--- config.mk ---
export PLATFORM = ihp-sg13g2
export DESIGN_NAME = line_refill_unit_flat
export DESIGN_NICKNAME = d
export VERILOG_FILES = /design/src/rtl/line_refill_unit_pkg.sv /design/src/rtl/line_refill_unit_if.sv /design/src/rtl/line_refill_unit.sv /design/src/flat_wrapper.sv
export SDC_FILE = /design/constraint.sdc
export NUM_CORES = 1
export LEC_CHECK = 0
export BUFFER_PORTS_ARGS = -buffer_cell sg13g2_buf_2
export CORE_MARGIN = 20
export CORE_UTILIZATION = 59
export CTS_CLUSTER_DIAMETER = 80
export DETAILED_ROUTE_END_ITERATION = 10
export PLACE_DENSITY_LB_ADDON = 0.3
export REMOVE_ABC_BUFFERS = 1
export SETUP_SLACK_MARGIN = 0.05
export SLEW_MARGIN = 20
export SYNTH_ARGS = -nofsm -noshare
export SYNTH_HDL_FRONTEND = slang
export SYNTH_SLANG_ARGS = --single-unit
export TNS_END_PERCENT = 10
--- constraint.sdc ---
create_clock -name clk -period 4.12 [get_ports clk]
set_clock_uncertainty 0.05 [all_clocks]
set_input_delay 0.412 -clock clk [delete_from_list [all_inputs] [get_ports clk]]
set_output_delay 0.412 -clock clk [all_outputs]
set_load 0.05 [all_outputs]
--- src/rtl/line_refill_unit_pkg.sv ---
// Shared cache definitions: access sizes, refill FSM states and line-geometry helpers.
package line_refill_unit_pkg;

  localparam logic [1:0] SIZE_BYTE = 2'd0;
  localparam logic [1:0] SIZE_HALF = 2'd1;
  localparam logic [1:0] SIZE_WORD = 2'd2;

  typedef enum logic {
    S_IDLE = 1'b0,
    S_FILL = 1'b1
  } state_t;

  function automatic int offset_bits(input int line_bytes);
    return $clog2(line_bytes);
  endfunction

  function automatic int words_per_line(input int line_bytes);
    return line_bytes / 4;
  endfunction

  localparam int OFFSET_BITS    = offset_bits(16);
  localparam int WORDS_PER_LINE = words_per_line(16);

endpackage

--- src/rtl/line_refill_unit_if.sv ---
// Word-wide read bus between the refill engine (master) and memory (slave).
// Handshake: a request transfers on a rising edge where bus_req_valid and bus_req_ready are
// both high; once raised, bus_req_valid and bus_req_addr hold until that transfer. Responses
// have no back-pressure: bus_rsp_valid qualifies bus_rdata for one cycle, in request order.
interface line_refill_unit_if #(
  parameter int ADDR_WIDTH = 32
);
  logic                  bus_req_valid;
  logic                  bus_req_ready;
  logic [ADDR_WIDTH-1:0] bus_req_addr;
  logic                  bus_rsp_valid;
  logic [31:0]           bus_rdata;

  modport master (
    output bus_req_valid,
    output bus_req_addr,
    input  bus_req_ready,
    input  bus_rsp_valid,
    input  bus_rdata
  );

  modport slave (
    input  bus_req_valid,
    input  bus_req_addr,
    output bus_req_ready,
    output bus_rsp_valid,
    output bus_rdata
  );
endinterface

--- src/rtl/line_refill_unit.sv ---
// Instruction-cache line refill: issues word reads for one line and returns it in one pulse.
// Optional REFILL_TIMEOUT_EN aborts a fill that waits TIMEOUT_CYCLES without a response.
module line_refill_unit
  import line_refill_unit_pkg::*;
#(
  parameter int ADDR_WIDTH      = 32,
  parameter int LINE_BYTES      = 16,
  parameter int MAX_OUTSTANDING = 2,
  parameter int TIMEOUT_CYCLES  = 256
) (
  input  logic                    clk,
  input  logic                    rst,
  input  logic                    mem_req,
  input  logic [ADDR_WIDTH-1:0]   mem_addr,
  output logic                    mem_rvalid,
  output logic [LINE_BYTES*8-1:0] mem_rdata,
  output logic                    refill_err,
  output state_t                  dbg_state,
  line_refill_unit_if.master      bus
);

  localparam int W  = words_per_line(LINE_BYTES);
  localparam int OB = offset_bits(LINE_BYTES);
  localparam int CW = $clog2(W) + 1;
  localparam logic [ADDR_WIDTH-1:0] OFFSET_MASK = ADDR_WIDTH'((1 << OB) - 1);

  state_t                state_q, state_n;
  logic [ADDR_WIDTH-1:0] base_q;
  logic [ADDR_WIDTH-1:0] start_base;
  logic [ADDR_WIDTH-1:0] req_addr_n;
  logic [CW-1:0]         issued_q, received_q;
  logic [CW-1:0]         issued_n, received_n;
  logic [W-1:0][31:0]    line_q;
  logic                  accept, rsp_take, start, done, abort, req_valid_n;

  assign start_base = mem_addr & ~OFFSET_MASK;
  assign accept     = (state_q == S_FILL) && bus.bus_req_valid && bus.bus_req_ready;
  assign rsp_take   = (state_q == S_FILL) && bus.bus_rsp_valid && (received_q < CW'(W));

`ifdef REFILL_TIMEOUT_EN
  localparam int TW = $clog2(TIMEOUT_CYCLES + 1);
  logic [TW-1:0] tcnt_q;

  // Counts idle FILL cycles since the fill started or the last response arrived.
  assign abort = (state_q == S_FILL) && !rsp_take && (tcnt_q == TW'(TIMEOUT_CYCLES - 1));

  always_ff @(posedge clk) begin
    if (rst || start || rsp_take) tcnt_q <= '0;
    else if (state_q == S_FILL)   tcnt_q <= tcnt_q + TW'(1);
  end
`else
  logic unused_timeout;
  assign unused_timeout = (TIMEOUT_CYCLES != 0);
  assign abort          = 1'b0;
`endif

  always_comb begin
    state_n     = state_q;
    issued_n    = issued_q;
    received_n  = received_q;
    req_valid_n = 1'b0;
    start       = 1'b0;
    done        = 1'b0;
    case (state_q)
      S_IDLE: begin
        if (mem_req) begin
          start       = 1'b1;
          state_n     = S_FILL;
          issued_n    = '0;
          received_n  = '0;
          req_valid_n = 1'b1;
        end
      end
      S_FILL: begin
        issued_n    = issued_q + CW'(accept);
        received_n  = received_q + CW'(rsp_take);
        // An accept this cycle already counts toward the outstanding limit.
        req_valid_n = (issued_n < CW'(W)) && ((issued_n - received_n) < CW'(MAX_OUTSTANDING));
        if (rsp_take && (received_n == CW'(W))) begin
          done        = 1'b1;
          state_n     = S_IDLE;
          req_valid_n = 1'b0;
        end else if (abort) begin
          state_n     = S_IDLE;
          req_valid_n = 1'b0;
        end
      end
      default: state_n = S_IDLE;
    endcase
  end

  assign req_addr_n = (start ? start_base : base_q) + (ADDR_WIDTH'(issued_n) << 2);

  always_ff @(posedge clk) begin
    if (rst) begin
      state_q           <= S_IDLE;
      base_q            <= '0;
      issued_q          <= '0;
      received_q        <= '0;
      line_q            <= '0;
      mem_rvalid        <= 1'b0;
      refill_err        <= 1'b0;
      bus.bus_req_valid <= 1'b0;
      bus.bus_req_addr  <= '0;
    end else begin
      state_q           <= state_n;
      issued_q          <= issued_n;
      received_q        <= received_n;
      bus.bus_req_valid <= req_valid_n;
      bus.bus_req_addr  <= req_addr_n;
      mem_rvalid        <= done || abort;
      refill_err        <= abort;
      if (start) base_q <= start_base;
      if (rsp_take) line_q[received_q[CW-2:0]] <= bus.bus_rdata;
      // Words never returned before an abort read back as zero.
      if (abort) begin
        for (int k = 0; k < W; k++) begin
          if (CW'(k) >= received_q) line_q[k] <= '0;
        end
      end
    end
  end

  assign mem_rdata = line_q;
  assign dbg_state = state_q;

endmodule
--- src/flat_wrapper.sv ---
// flat-port wrapper written by rule: the top's interface ports become plain ports
module line_refill_unit_flat import line_refill_unit_pkg::*;
#(
  parameter int ADDR_WIDTH      = 32,
  parameter int LINE_BYTES      = 16,
  parameter int MAX_OUTSTANDING = 2,
  parameter int TIMEOUT_CYCLES  = 256
)
  (clk, rst, mem_req, mem_addr, mem_rvalid, mem_rdata, refill_err, dbg_state, bus_bus_req_valid, bus_bus_req_addr, bus_bus_req_ready, bus_bus_rsp_valid, bus_bus_rdata);
  line_refill_unit_if #(.ADDR_WIDTH(ADDR_WIDTH)) bus_i ();
  input  logic clk;
  input  logic rst;
  input  logic mem_req;
  input  logic [ADDR_WIDTH-1:0] mem_addr;
  output logic mem_rvalid;
  output logic [LINE_BYTES*8-1:0] mem_rdata;
  output logic refill_err;
  output state_t dbg_state;
  output wire logic [$bits(bus_i.bus_req_valid)-1:0] bus_bus_req_valid;
  output wire logic [$bits(bus_i.bus_req_addr)-1:0] bus_bus_req_addr;
  input wire logic [$bits(bus_i.bus_req_ready)-1:0] bus_bus_req_ready;
  input wire logic [$bits(bus_i.bus_rsp_valid)-1:0] bus_bus_rsp_valid;
  input wire logic [$bits(bus_i.bus_rdata)-1:0] bus_bus_rdata;
  assign bus_bus_req_valid = bus_i.bus_req_valid;
  assign bus_bus_req_addr = bus_i.bus_req_addr;
  assign bus_i.bus_req_ready = bus_bus_req_ready;
  assign bus_i.bus_rsp_valid = bus_bus_rsp_valid;
  assign bus_i.bus_rdata = bus_bus_rdata;
  line_refill_unit #(.ADDR_WIDTH(ADDR_WIDTH), .LINE_BYTES(LINE_BYTES), .MAX_OUTSTANDING(MAX_OUTSTANDING), .TIMEOUT_CYCLES(TIMEOUT_CYCLES)) u_core (.clk(clk), .rst(rst), .mem_req(mem_req), .mem_addr(mem_addr), .mem_rvalid(mem_rvalid), .mem_rdata(mem_rdata), .refill_err(refill_err), .dbg_state(dbg_state), .bus(bus_i));
endmodule
--- ihp-sg13g2_excerpts/config.mk ---
# From ihp-sg13g2/config.mk (excerpt)
# A value set with ?= is a default, which the design's own settings replace.
export DONT_USE_CELLS += \
sg13g2_lgcp_1 \
sg13g2_sighold \
sg13g2_slgcp_1 \
sg13g2_dfrbp_2
export MIN_ROUTING_LAYER    ?= Metal2
export MAX_ROUTING_LAYER    ?= Metal5
--- ihp-sg13g2_excerpts/tech.lef ---
# From ihp-sg13g2/lef/sg13g2_tech.lef (excerpt)
LAYER Metal1
  TYPE ROUTING ;
  DIRECTION HORIZONTAL ;
  PITCH 0.42 ;
  WIDTH 0.16 ;
END Metal1
LAYER Metal2
  TYPE ROUTING ;
  DIRECTION VERTICAL ;
  PITCH 0.48 ;
  WIDTH 0.20 ;
END Metal2
LAYER Metal3
  TYPE ROUTING ;
  DIRECTION HORIZONTAL ;
  PITCH 0.42 ;
  WIDTH 0.20 ;
END Metal3
LAYER Metal4
  TYPE ROUTING ;
  DIRECTION VERTICAL ;
  PITCH 0.48 ;
  WIDTH 0.20 ;
END Metal4
LAYER Metal5
  TYPE ROUTING ;
  DIRECTION HORIZONTAL ;
  PITCH 0.42 ;
  WIDTH 0.20 ;
END Metal5
# From ihp-sg13g2/lef/sg13g2_stdcell.lef (excerpt)
SITE CoreSite
  CLASS CORE ;
  SIZE 0.48 BY 3.78 ;
END CoreSite
--- ihp-sg13g2_excerpts/setRC.tcl ---
# From ihp-sg13g2/setRC.tcl (excerpt)
# Resistance in kohm and capacitance in pF, per um of wire. Final timing uses extracted values instead.
set_layer_rc -layer Metal2 -resistance 2.53519E-03 -capacitance 1.69121E-04
set_layer_rc -layer Metal3 -resistance 1.54329E-03 -capacitance 1.82832E-04
set_layer_rc -layer Metal4 -resistance 6.31424E-04 -capacitance 1.66454E-04
set_layer_rc -layer Metal5 -resistance 6.84051E-04 -capacitance 8.57431E-05
set_wire_rc -signal -resistance 2.07259E-03 -capacitance 1.73072E-04
set_wire_rc -clock -resistance 2.48603E-03 -capacitance 1.44812E-04
--- ihp-sg13g2_excerpts/cells.lib ---
/* Excerpt of the cell library that the flow read, with its values unchanged. It holds, for a
   selection of cell families, the type with the most instances after synthesis of the first run.
   Some cells of the worst setup path after synthesis of the first run are included. Delay tables
   are given for some arcs of that path, cut to the rows and columns near its slews and loads. Of an
   arc's conditions, only those that set its delay on the path are kept. The other tables are
   samples, cut to their first index points. Everything else is left out. */
/* ihp-sg13g2/lib/sg13g2_stdcell_typ_1p20V_25C.lib */
library (sg13g2_stdcell_typ_1p20V_25C) {
  delay_model : table_lookup;
  capacitive_load_unit (1,pf);
  leakage_power_unit : "1pW";
  time_unit : "1ns";
  voltage_unit : "1V";
  nom_temperature : 25;
  nom_voltage : 1.2;
  operating_conditions (sg13g2_stdcell_typ_1p20V_25C) {
    process : 1;
    temperature : 25;
    voltage : 1.2;
  }
  lu_table_template (TIMING_DELAY_7x7ds1) {
    variable_1 : input_net_transition;
    variable_2 : total_output_net_capacitance;
  }
  power_lut_template (passive_POWER_7x1ds1) {
    variable_1 : input_transition_time;
  }
  cell (sg13g2_a21oi_1) {
    area : 9.072;
    cell_leakage_power : 114.477;
    pin (Y) {
      direction : "output";
      function : "!((A1*A2)+B1)";
    }
    pin (A1) {
      direction : "input";
      capacitance : 0.00301392;
    }
    pin (A2) {
      direction : "input";
      capacitance : 0.00304949;
    }
    pin (B1) {
      direction : "input";
      capacitance : 0.00287829;
    }
  }
  cell (sg13g2_a21oi_2) {
    area : 14.5152;
    pin (Y) {
      direction : "output";
      function : "!((A1*A2)+B1)";
      timing () {
        related_pin : "B1";
        timing_sense : negative_unate;
        timing_type : combinational;
        when : "(A1 * !A2)";
        cell_rise (TIMING_DELAY_7x7ds1) {
          index_1 ("0.0186, 0.0966, 0.174, 0.3294");
          index_2 ("0.001, 0.0468");
          values ( \
            "0.0401992, 0.177198", \
            "0.0660543, 0.212434", \
            "0.0811689, 0.246335", \
            "0.101726, 0.305888" \
          );
        }
      }
    }
    pin (A1) {
      direction : "input";
      capacitance : 0.00581304;
    }
    pin (A2) {
      direction : "input";
      capacitance : 0.00608028;
    }
    pin (B1) {
      direction : "input";
      capacitance : 0.00564011;
    }
  }
  cell (sg13g2_and3_1) {
    area : 12.7008;
    pin (X) {
      direction : "output";
      function : "(A*B*C)";
      timing () {
        related_pin : "C";
        timing_sense : positive_unate;
        timing_type : combinational;
        cell_rise (TIMING_DELAY_7x7ds1) {
          index_1 ("0.0966, 0.174");
          index_2 ("0.001, 0.0234, 0.039");
          values ( \
            "0.132, 0.208011, 0.252019", \
            "0.152779, 0.230248, 0.274508" \
          );
        }
      }
    }
    pin (A) {
      direction : "input";
      capacitance : 0.00253572;
    }
    pin (B) {
      direction : "input";
      capacitance : 0.00251441;
    }
    pin (C) {
      direction : "input";
      capacitance : 0.00252248;
    }
  }
  cell (sg13g2_buf_1) {
    area : 7.2576;
    cell_leakage_power : 110.317;
    pin (X) {
      direction : "output";
      function : "A";
    }
    pin (A) {
      direction : "input";
      capacitance : 0.00226339;
    }
  }
  cell (sg13g2_dfrbpq_1) {
    area : 48.9888;
    cell_leakage_power : 510.516;
    pin (Q) {
      direction : "output";
      function : "IQ";
    }
    pin (CLK) {
      direction : "input";
      capacitance : 0.00276968;
      internal_power () {
        rise_power (passive_POWER_7x1ds1) {
          index_1 ("0.0186, 0.0966, 0.174");
          values ( \
            "0.0110468, 0.0106605, 0.0106869" \
          );
        }
      }
    }
    pin (D) {
      direction : "input";
      capacitance : 0.00141962;
    }
    pin (RESET_B) {
      direction : "input";
      capacitance : 0.00508666;
    }
    ff (IQ,IQN) {
      clear : "RESET_B'";
      clocked_on : "CLK";
      next_state : "D";
    }
  }
  cell (sg13g2_mux2_1) {
    area : 18.144;
    pin (X) {
      direction : "output";
      function : "(!S*A0)+(S*A1)";
      timing () {
        related_pin : "S";
        timing_sense : negative_unate;
        timing_type : combinational;
        when : "(A0 * !A1)";
        cell_fall (TIMING_DELAY_7x7ds1) {
          index_1 ("0.0186, 0.0966");
          index_2 ("0.001, 0.0234");
          values ( \
            "0.138607, 0.204684", \
            "0.171992, 0.237997" \
          );
        }
      }
    }
    pin (A0) {
      direction : "input";
      capacitance : 0.00278055;
    }
    pin (A1) {
      direction : "input";
      capacitance : 0.00288461;
    }
    pin (S) {
      direction : "input";
      capacitance : 0.00505031;
    }
  }
  cell (sg13g2_nand2_1) {
    area : 7.2576;
    cell_leakage_power : 81.2456;
    pin (Y) {
      direction : "output";
      function : "!(A*B)";
    }
    pin (A) {
      direction : "input";
      capacitance : 0.00288593;
    }
    pin (B) {
      direction : "input";
      capacitance : 0.00297812;
    }
  }
  cell (sg13g2_nand3b_1) {
    area : 12.7008;
    pin (Y) {
      direction : "output";
      function : "!(!A_N*B*C)";
      timing () {
        related_pin : "B";
        timing_sense : negative_unate;
        timing_type : combinational;
        cell_fall (TIMING_DELAY_7x7ds1) {
          index_1 ("0.174, 0.3294");
          index_2 ("0.001, 0.0234");
          values ( \
            "0.0980159, 0.25704", \
            "0.121287, 0.31072" \
          );
        }
      }
    }
    pin (A_N) {
      direction : "input";
      capacitance : 0.00222256;
    }
    pin (B) {
      direction : "input";
      capacitance : 0.00297309;
    }
    pin (C) {
      direction : "input";
      capacitance : 0.00298984;
    }
  }
  cell (sg13g2_nor2_1) {
    area : 7.2576;
    cell_leakage_power : 82.9235;
    pin (Y) {
      direction : "output";
      function : "!(A+B)";
    }
    pin (A) {
      direction : "input";
      capacitance : 0.00304068;
    }
    pin (B) {
      direction : "input";
      capacitance : 0.00291906;
    }
  }
  cell (sg13g2_nor2b_1) {
    area : 9.072;
    pin (Y) {
      direction : "output";
      function : "!(A+!B_N)";
      timing () {
        related_pin : "B_N";
        timing_sense : positive_unate;
        timing_type : combinational;
        cell_rise (TIMING_DELAY_7x7ds1) {
          index_1 ("0.0186, 0.0966");
          index_2 ("0.001, 0.0234");
          values ( \
            "0.0718906, 0.203199", \
            "0.105429, 0.236985" \
          );
        }
      }
    }
    pin (A) {
      direction : "input";
      capacitance : 0.00292348;
    }
    pin (B_N) {
      direction : "input";
      capacitance : 0.00226593;
    }
  }
}
== Cells and area after synthesis of the first run, for the excerpt's cell types ==
Cells by type
  nand2_1: number 283, area of all instances 2053.9 um2
  dfrbpq_1: number 197, area of all instances 9650.8 um2
  a21oi_1: number 163, area of all instances 1478.7 um2
  buf_1: number 67, area of all instances 486.3 um2
  nor2_1: number 41, area of all instances 297.6 um2
  mux2_1: number 37, area of all instances 671.3 um2
  nor2b_1: number 26, area of all instances 235.9 um2
  and3_1: number 11, area of all instances 139.7 um2
  nand3b_1: number 4, area of all instances 50.8 um2
  a21oi_2: number 1, area of all instances 14.5 um2
  other types (25): number 159, area of all instances 1640.1 um2
  all cells: number 989, area of all instances 16719.6 um2

== Cell delays on the worst setup path before layout of the first run ==
Ideal clock, no wire load.
Launch
  path type: input -> register
  input arrival: 0.4120 ns
Arcs
  nor2b_1: arc B_N->Y, edges rise->rise, slew at the input 0.0000 ns, fanout 2, load 0.0090 pF, cell delay 0.1105 ns
  buf_4: arc A->X, edges rise->rise, slew at the input 0.0933 ns, fanout 10, load 0.0400 pF, cell delay 0.1431 ns
  mux2_1: arc S->X, edges rise->fall, slew at the input 0.0583 ns, fanout 2, load 0.0087 pF, cell delay 0.1782 ns
  nor4_2: arc A->Y, edges fall->rise, slew at the input 0.0511 ns, fanout 5, load 0.0143 pF, cell delay 0.2017 ns
  nand3b_1: arc B->Y, edges rise->fall, slew at the input 0.1816 ns, fanout 3, load 0.0108 pF, cell delay 0.1697 ns
  a21oi_2: arc B1->Y, edges fall->rise, slew at the input 0.1305 ns, fanout 8, load 0.0256 pF, cell delay 0.1556 ns
  and3_1: arc C->X, edges rise->rise, slew at the input 0.1425 ns, fanout 2, load 0.0081 pF, cell delay 0.1687 ns
  mux2_1: arc S->X, edges rise->fall, slew at the input 0.0535 ns, fanout 1, load 0.0014 pF, cell delay 0.1548 ns
At the end point
  data arrival time: 1.6943 ns
  data required time: 3.9482 ns
  setup slack: 2.2539 ns

==> results.sh, run 1 <==
export IMPL_run_status="complete, but fails checks"
export IMPL_failed_checks="max-fanout violations"
export IMPL_setup_total_negative_slack_ns=0
export IMPL_vias_per_cell=5.52
export IMPL_final_fill_count=1091
export IMPL_share_of_post_route_cells_with_drive_strength_above_1_pct=19.1
export IMPL_mux_cell_area_share_after_synthesis_pct=4.25
export IMPL_route_top_layer_used="Metal5"
export IMPL_hold_viol=0
export IMPL_slew_viol_final=0
export IMPL_global_route_usage_total_pct=11.5
export IMPL_max_freq_mhz=429
export IMPL_antenna_found_initial=0
export IMPL_leakagePower_nw=493
export IMPL_clock_sinks=197
export IMPL_drv_cap=0
export IMPL_setup_repair_after_global_routing_missed_its_margin="false"
export IMPL_timing_critical_path_arrival_ns=2.53
export IMPL_drt_iter0_markers=441
export IMPL_fanout_violations=1
export IMPL_floorplan_initialDensity_pct=61.2
export IMPL_wl_per_cell_um=25.6
export IMPL_final_common_cell="sg13g2_nand2_1"
export IMPL_io_buffer_count=225
export IMPL_main_combinational_cell_family_by_area_after_synthesis="simple AND/OR/NAND/NOR gates"
export IMPL_finish_cell_count_without_fillers=1469
export IMPL_dr_wl_metal4_um=1380
export IMPL_antenna_cells=0
export IMPL_ctsHoldBuffers=0
export IMPL_setup_viol=0
export IMPL_final_period_demand_of_the_worst_path_ns=2.33
export IMPL_yosys_area_share_xor_xnor_pct=1.13
export IMPL_globalRouteOverflowTotal=0
export IMPL_startpoint_type="register"
export IMPL_powerDensity_nw_per_um2=216
export IMPL_sequential_cell_area_um2=9650
export IMPL_postSynthCellCount=989
export IMPL_postCtsSetupRepairBufs=0
export IMPL_area_of_combinational_cells_with_multiple_inputs_um2=6340
export IMPL_hpwlAfterDp_um=29100
export IMPL_clock_tree_from_tritoncts="done"
export IMPL_detail_route_wirelength_um=37600
export IMPL_hold_path_class="in -> reg"
export IMPL_post_cts_resized=0
export IMPL_maximum_number_of_pins_on_one_net_before_global_route_repair=17
export IMPL_gp_routability_congestion=0.536
export IMPL_worst_setup_end_kind="register"
export IMPL_tritoncts_num_buffers=49
export IMPL_dpl_cell_count=1415
export IMPL_worstMarginPinSlew_ns=0.343
export IMPL_critical_path_max_fanout=7
export IMPL_fin_crit_sh_pct=56.5
export IMPL_synth_simple_gate_area_share_pct=21.7
export IMPL_wl_metal3_um=16600
export IMPL_final_nets=1535
export IMPL_grt_pass1_vias=8326
export IMPL_clkLatencyLatePin_ns=0.37
export IMPL_layout_area_overhead_vs_synth_pct=29.8
export IMPL_mappedNetlistArea_um2=16700
export IMPL_synthesis_yosys_warnings=1
export IMPL_worst_endpoint_required_ns=4.32
export IMPL_detailroute_via_count=8115
export IMPL_synth_ff_latch_count=197
export IMPL_path_class="reg -> reg"
export IMPL_clkTransAtPathRegs_ns=0.03
export IMPL_cts_root_buf="sg13g2_buf_8"
export IMPL_height_of_the_chip_um=208
export IMPL_ctsLongestPathBuffers=3
export IMPL_placementRows=43
export IMPL_max_vdd_ir_drop_uv=3560
export IMPL_die_x_um=208
export IMPL_cts_htree_levels=5
export IMPL_postSynthAreaPerCell_um2=16.9
export IMPL_n_tap_cell=0
export IMPL_synth_distinct_cells=35
export IMPL_ys_seq_area_share_pct=57.7
export IMPL_top_level_ports=233
export IMPL_die_area_um2=43400
export IMPL_fp_coreArea_um2=27300
export IMPL_layout_common_cells="283 x sg13g2_nand2_1, 225 x sg13g2_buf_2, 197 x sg13g2_dfrbpq_1, 197 x sg13g2_tiehi, 163 x sg13g2_a21oi_1"
export IMPL_grt_first_pass_wirelength_um=57200
export IMPL_first_pass_iters=5
export IMPL_post_synthesis_compound_gate_area_fraction_pct=10.8
export IMPL_metal2_routed_wirelength_after_detailed_routing_um=19600
export IMPL_remaining_drc_errors=0
export IMPL_drt_antenna_violating_nets=0
export IMPL_slew_headroom_pct=86.3
## flip-flops by register name, summed over array words and instances, names as in the netlist
register,flops
u_core.bus.bus_req_addr,30
u_core.mem_rdata,128
u_core.mem_rvalid,1
u_core.dbg_state,1
u_core.bus.bus_req_valid,1
u_core.issued_q,3
u_core.base_q,30
u_core.received_q,3
## cell usage after synthesis (all sizes together)
master    n  area share [%]
buf      79             3.8
nor2     41             1.8
nor4      3            0.33
nor3     21             1.1
or4       1           0.087
nand2b    8            0.47
nand2   283              12
dfrbpq  197              58
and2     20             1.1
tiehi     1           0.043
inv      15            0.49
or3       3            0.23
and3     11            0.84
nor2b    26             1.4
o21ai    16            0.87
tielo     1           0.043
a221oi    4            0.35
mux2     39             4.3
xor2      5            0.43
or2       5            0.27
a21o      7            0.53
nand3b    4            0.30
xnor2     8            0.69
nand4     7            0.46
a21oi   164             8.9
a22oi     2            0.13
and4      3            0.26
nand3    15            0.81
## area by class of cell
cell class,instances,area share [%]
Clock buffer,49,6.93
Clock inverter,5,0.125
Inverter,15,0.376
Multi-Input combinational cell,696,29.2
Sequential cell,197,44.5
Tie cell,200,6.69
Timing Repair Buffer,307,12.2
## metrics by stage
step	power, W	setup WS [ns]	hold slack (ns)	utilization, %	area (µm²)
2_1_floorplan	0.00285	1.27	0.231	-	17500
3_3_place_gp	0.00295	1.55	0.235	73.8	20200
3_5_place_dp	0.00295	1.48	0.239	73.8	20200
4_1_cts	0.00468	1.78	0.158	79.4	21700
5_1_grt	0.00480	1.64	0.152	79.4	21700
6_report	0.00468	1.79	0.183	79.4	21700
## where the power goes
group / internal [W] / switching, W / total, W
clock network: 0.00116 / 0.000585 / 0.00174
registers: 0.00265 / 0.0000148 / 0.00266
logic: 0.0000884 / 0.000186 / 0.000274
## cell families (layout without fill, tap and decap cells)
kind of cell           Yosys count  after routing
XOR/XNOR                        13             13
AND/OR/NAND/NOR                451            451
AO/OA/AOI/OAI                  193            193
buffers and inverters           94            376
other                            2            200
multiplexers                    39             39
flip-flops                     197            197
## metal layers
layer,GRT usage (%),up-vias
Metal5,0,-
Metal4,0.362,2
Metal3,17.9,209
Metal2,29.1,3724
Metal1,-,4180
## worst max-delay path: stages (launching register included)
cell,delay (ns)
sg13g2_dfrbpq_1,0.20
sg13g2_nor2b_1,0.28
sg13g2_buf_1,0.24
sg13g2_buf_1,0.26
sg13g2_mux2_2,0.19
sg13g2_nand4_1,0.20
sg13g2_or3_1,0.24
sg13g2_nor4_2,0.21
sg13g2_and3_1,0.18
sg13g2_mux2_1,0.16
## final timing paths
check | startpoint | to | slack [ns] | depth (start not counted)
max | u_core.dbg_state | u_core.bus.bus_req_addr[31] | 1.79 | 9
min | bus_bus_rdata[19] | u_core.mem_rdata[115] | 0.18 | 3
max reg2reg | u_core.dbg_state | u_core.bus.bus_req_addr[31] | 1.79 | 9
min reg2reg | u_core.mem_rdata[83] | u_core.mem_rdata[83] | 0.25 | 2
Note: power is estimated with default switching activity, not from simulation.
==> run 2, diff against run 1 <==
- ABC_AREA: default -> 1
- CORE_UTILIZATION: 59 -> 48
- clock period: 4.12 -> 2.05 ns (I/O delays scaled with it)
==> run 2 against run 1 <==
Wire length decreased by 9.1%; register-to-register slack lost 2.0 ns; setup slack got worse by 2.0 ns; fmax grew 3.5%; sequential power grew 100%; non-clock buffer count grew 88; highest routed layer unchanged; critical path type unchanged; synthesized cell count down 7.3%; the flow finishes with violations (max-fanout violations, negative setup slack).
==> results.sh, run 2 <==
export IMPL_maximum_number_of_pins_on_one_net_before_global_route_repair=17
export IMPL_globalRouteOverflowTotal=0
export IMPL_fp_coreArea_um2=31100
export IMPL_placementRows=46
export IMPL_pre_cts_ws_ns=-0.225
export IMPL_setup_ws_ns=-0.202
export IMPL_synth_most_common_cell="sg13g2_dfrbpq_1"
export IMPL_synth_top_cell_area_share_pct=62.3
export IMPL_tritoncts_num_buffers=49
export IMPL_synth_ff_latch_count=197
export IMPL_final_nets=1570
export IMPL_path_class="reg -> reg"
export IMPL_synth_distinct_cells=30
export IMPL_clkLatencyLatePin_ns=0.37
export IMPL_die_area_um2=48200
export IMPL_worstMarginPinSlew_ns=0.270
export IMPL_mappedNetlistArea_um2=15500
export IMPL_setup_viol=13
export IMPL_timing_rr_start="u_core.dbg_state"
export IMPL_n_tap_cell=0
export IMPL_hold_path_endpoint="u_core.mem_rdata[45]"
export IMPL_max_stage_delay_ns=0.20
export IMPL_grt_first_pass_wirelength_um=51800
export IMPL_crit_start="u_core.dbg_state"
export IMPL_hold_viol=0
export IMPL_wl_metal3_um=15500
export IMPL_layout_area_overhead_vs_synth_pct=38.6
export IMPL_launch_point_of_the_worst_hold_path="bus_bus_rdata[13]"
export IMPL_hold_worst_slack_ns=0.0159
export IMPL_detailroute_via_count=7416
export IMPL_max_vdd_ir_drop_uv=4800
export IMPL_gp_routability_congestion=0.565
export IMPL_run_status="complete, but fails checks"
export IMPL_metal2_routed_wirelength_after_detailed_routing_um=18200
export IMPL_final_fill_count=1477
export IMPL_detail_route_wirelength_um=34100
export IMPL_first_pass_iters=5
export IMPL_vias_per_cell=4.93
export IMPL_synth_top_area_cell="sg13g2_dfrbpq_1"
export IMPL_timing_critical_path_arrival_ns=2.45
export IMPL_cts_htree_levels=5
export IMPL_powerDensity_nw_per_um2=445
export IMPL_antenna_found_initial=0
export IMPL_capture_point_of_the_worst_reg_to_reg_path="u_core.bus.bus_req_addr[31]"
export IMPL_worst_endpoint_required_ns=2.25
export IMPL_wl_per_cell_um=22.7
export IMPL_die_x_um=220
export IMPL_fanout_violations=1
export IMPL_worst_hold_path_num_cells=3
export IMPL_startpoint_type="register"
export IMPL_ys_seq_area_share_pct=62.3
export IMPL_ys_flop_type="sg13g2_dfrbpq_1"
export IMPL_grt_pass1_vias=7695
export IMPL_cts_root_buf="sg13g2_buf_8"
export IMPL_worst_setup_end_kind="register"
export IMPL_share_of_post_route_cells_with_drive_strength_above_1_pct=20.4
export IMPL_critical_path_max_fanout=3
export IMPL_antenna_cells=0
export IMPL_dr_wl_metal4_um=431
export IMPL_leakagePower_nw=750
export IMPL_top_level_ports=233
export IMPL_cell_count_of_the_worst_reg_to_reg_path=20
export IMPL_height_of_the_chip_um=220
export IMPL_slew_headroom_pct=89.2
export IMPL_synth_area_leaders="sg13g2_dfrbpq_1 62%, sg13g2_o21ai_1 9.7%, sg13g2_a21oi_1 8.3%"
export IMPL_path_cells="nand2_2 -> nor2b_2 -> nand2_1 -> nand2_1 -> nand3_1 -> a21oi_1 -> a21oi_2 -> o21ai_1 -> nand4_1 -> nor3_2 -> nand4_1 -> buf_2 -> nor3_2 -> nand4_1 -> buf_4 -> nor3_2 -> nand3b_1 -> inv_1 -> nor2_1 -> nor2_1"
export IMPL_drt_antenna_violating_nets=0
export IMPL_slew_viol_final=0
export IMPL_drv_cap=0
export IMPL_clock_tree_from_tritoncts="done"
export IMPL_synthesis_yosys_warnings=1
export IMPL_final_period_demand_of_the_worst_path_ns=2.25
export IMPL_ctsLongestPathBuffers=3
export IMPL_clock_sinks=197
export IMPL_clkTransAtPathRegs_ns=0.03
export IMPL_hold_path_class="in -> reg"
export IMPL_timing_critical_path_slowest_stage_cell="sg13g2_dfrbpq_1"
export IMPL_postSynthAreaPerCell_um2=16.9
export IMPL_global_route_usage_total_pct=9.30
export IMPL_setup_repair_after_global_routing_missed_its_margin="true"
export IMPL_drt_iter0_markers=315
export IMPL_layout_common_cells="238 x sg13g2_buf_2, 197 x sg13g2_dfrbpq_1, 197 x sg13g2_tiehi, 168 x sg13g2_inv_1, 165 x sg13g2_o21ai_1"
export IMPL_max_ffs_per_register=128
export IMPL_floorplan_initialDensity_pct=49.8
export IMPL_hpwlAfterDp_um=27200
export IMPL_fin_crit_sh_pct=110
export IMPL_failed_checks="max-fanout violations, negative setup slack"
export IMPL_synth_common_cells="197 x sg13g2_dfrbpq_1, 165 x sg13g2_o21ai_1, 163 x sg13g2_inv_1"
export IMPL_postSynthCellCount=917
export IMPL_max_freq_mhz=444
export IMPL_setup_reg_to_reg_worst_slack_ns=-0.20
export IMPL_io_buffer_count=225
export IMPL_remaining_drc_errors=0
export IMPL_final_common_cell="sg13g2_buf_2"
-- run 2: how the worst max path moves through the flow --
| stage | end | slack (ns) |
|---|---|---|
| 6_report | u_core.bus.bus_req_addr[31] | -0.20 |
| 5_1_grt | u_core.bus.bus_req_addr[31] | -0.42 |
| 4_1_cts | u_core.bus.bus_req_addr[28] | -0.18 |
| 3_5_place_dp | u_core.bus.bus_req_addr[31] | -0.23 |
| 3_3_place_gp | u_core.bus.bus_req_addr[31] | -0.16 |
| 2_1_floorplan | u_core.bus.bus_req_addr[31] | -1.17 |
-- run 2: area by class of cell --
cell class | instances | area (µm²) | share of cell area, %
Sequential cell | 197 | 9650 | 45.0
Multi-Input combinational cell | 495 | 4460 | 20.8
Timing Repair Buffer | 395 | 3480 | 16.2
Clock buffer | 49 | 1500 | 7.01
Tie cell | 200 | 1450 | 6.76
Inverter | 163 | 887 | 4.13
Clock inverter | 5 | 27.2 | 0.127
-- run 2: kinds of logic after synthesis --
kind of cell    share of synthesized area, %
compound gates                          18.4
xor+xnor                               0.750
buf+inv                                 8.84
flops                                   62.3
mux                                    0.117
other cells                           0.0937
simple gates                            9.49
-- run 2: what timing repair did --
action / CTS / global route
setup buffers: 0 / 1
hold buffers: 11 / 0
endpoints found under the setup margin: 16 / 18
pin swaps: 0 / 1
gates resized for setup: 2 / 0
hold endpoints to repair: 17 / 0
-- run 2: where the power goes --
group	switching (W)	internal, W
sequential	0.0000320	0.00536
clock	0.00116	0.00232
combinational	0.000455	0.000221
-- run 2: critical path: cells and delay by family, from the launching register on --
family | cells | cell delay, ns
compound gates | 3 | 0.32
buf+inv | 3 | 0.28
flops | 1 | 0.20
simple gates | 14 | 1.30
-- run 2: per-layer routing --
metal	up-vias	global-route usage (%)	part of all wire, %
Metal1	4083	-	-
Metal3	85	15.0	45
Metal5	-	0	0.029
Metal2	3244	23.0	53
Metal4	4	0	1.3
-- run 2: metrics by stage --
| stage | instance area [µm²] | cells | util [%] | total power (W) | setup TNS [ns] |
|---|---|---|---|---|---|
| 3_3_place_gp | 19700 | 1438 | 63.4 | 0.00608 | -1.13 |
| 4_1_cts | 21500 | 1503 | 68.9 | 0.00959 | -1.34 |
| 6_report | 21500 | 1504 | 68.9 | 0.00955 | -1.74 |
| 5_1_grt | 21500 | 1504 | 68.9 | 0.00983 | -4.88 |
| 3_5_place_dp | 19700 | 1438 | 63.4 | 0.00609 | -2.00 |
| 2_1_floorplan | 16400 | 1055 | - | 0.00585 | -29.17 |
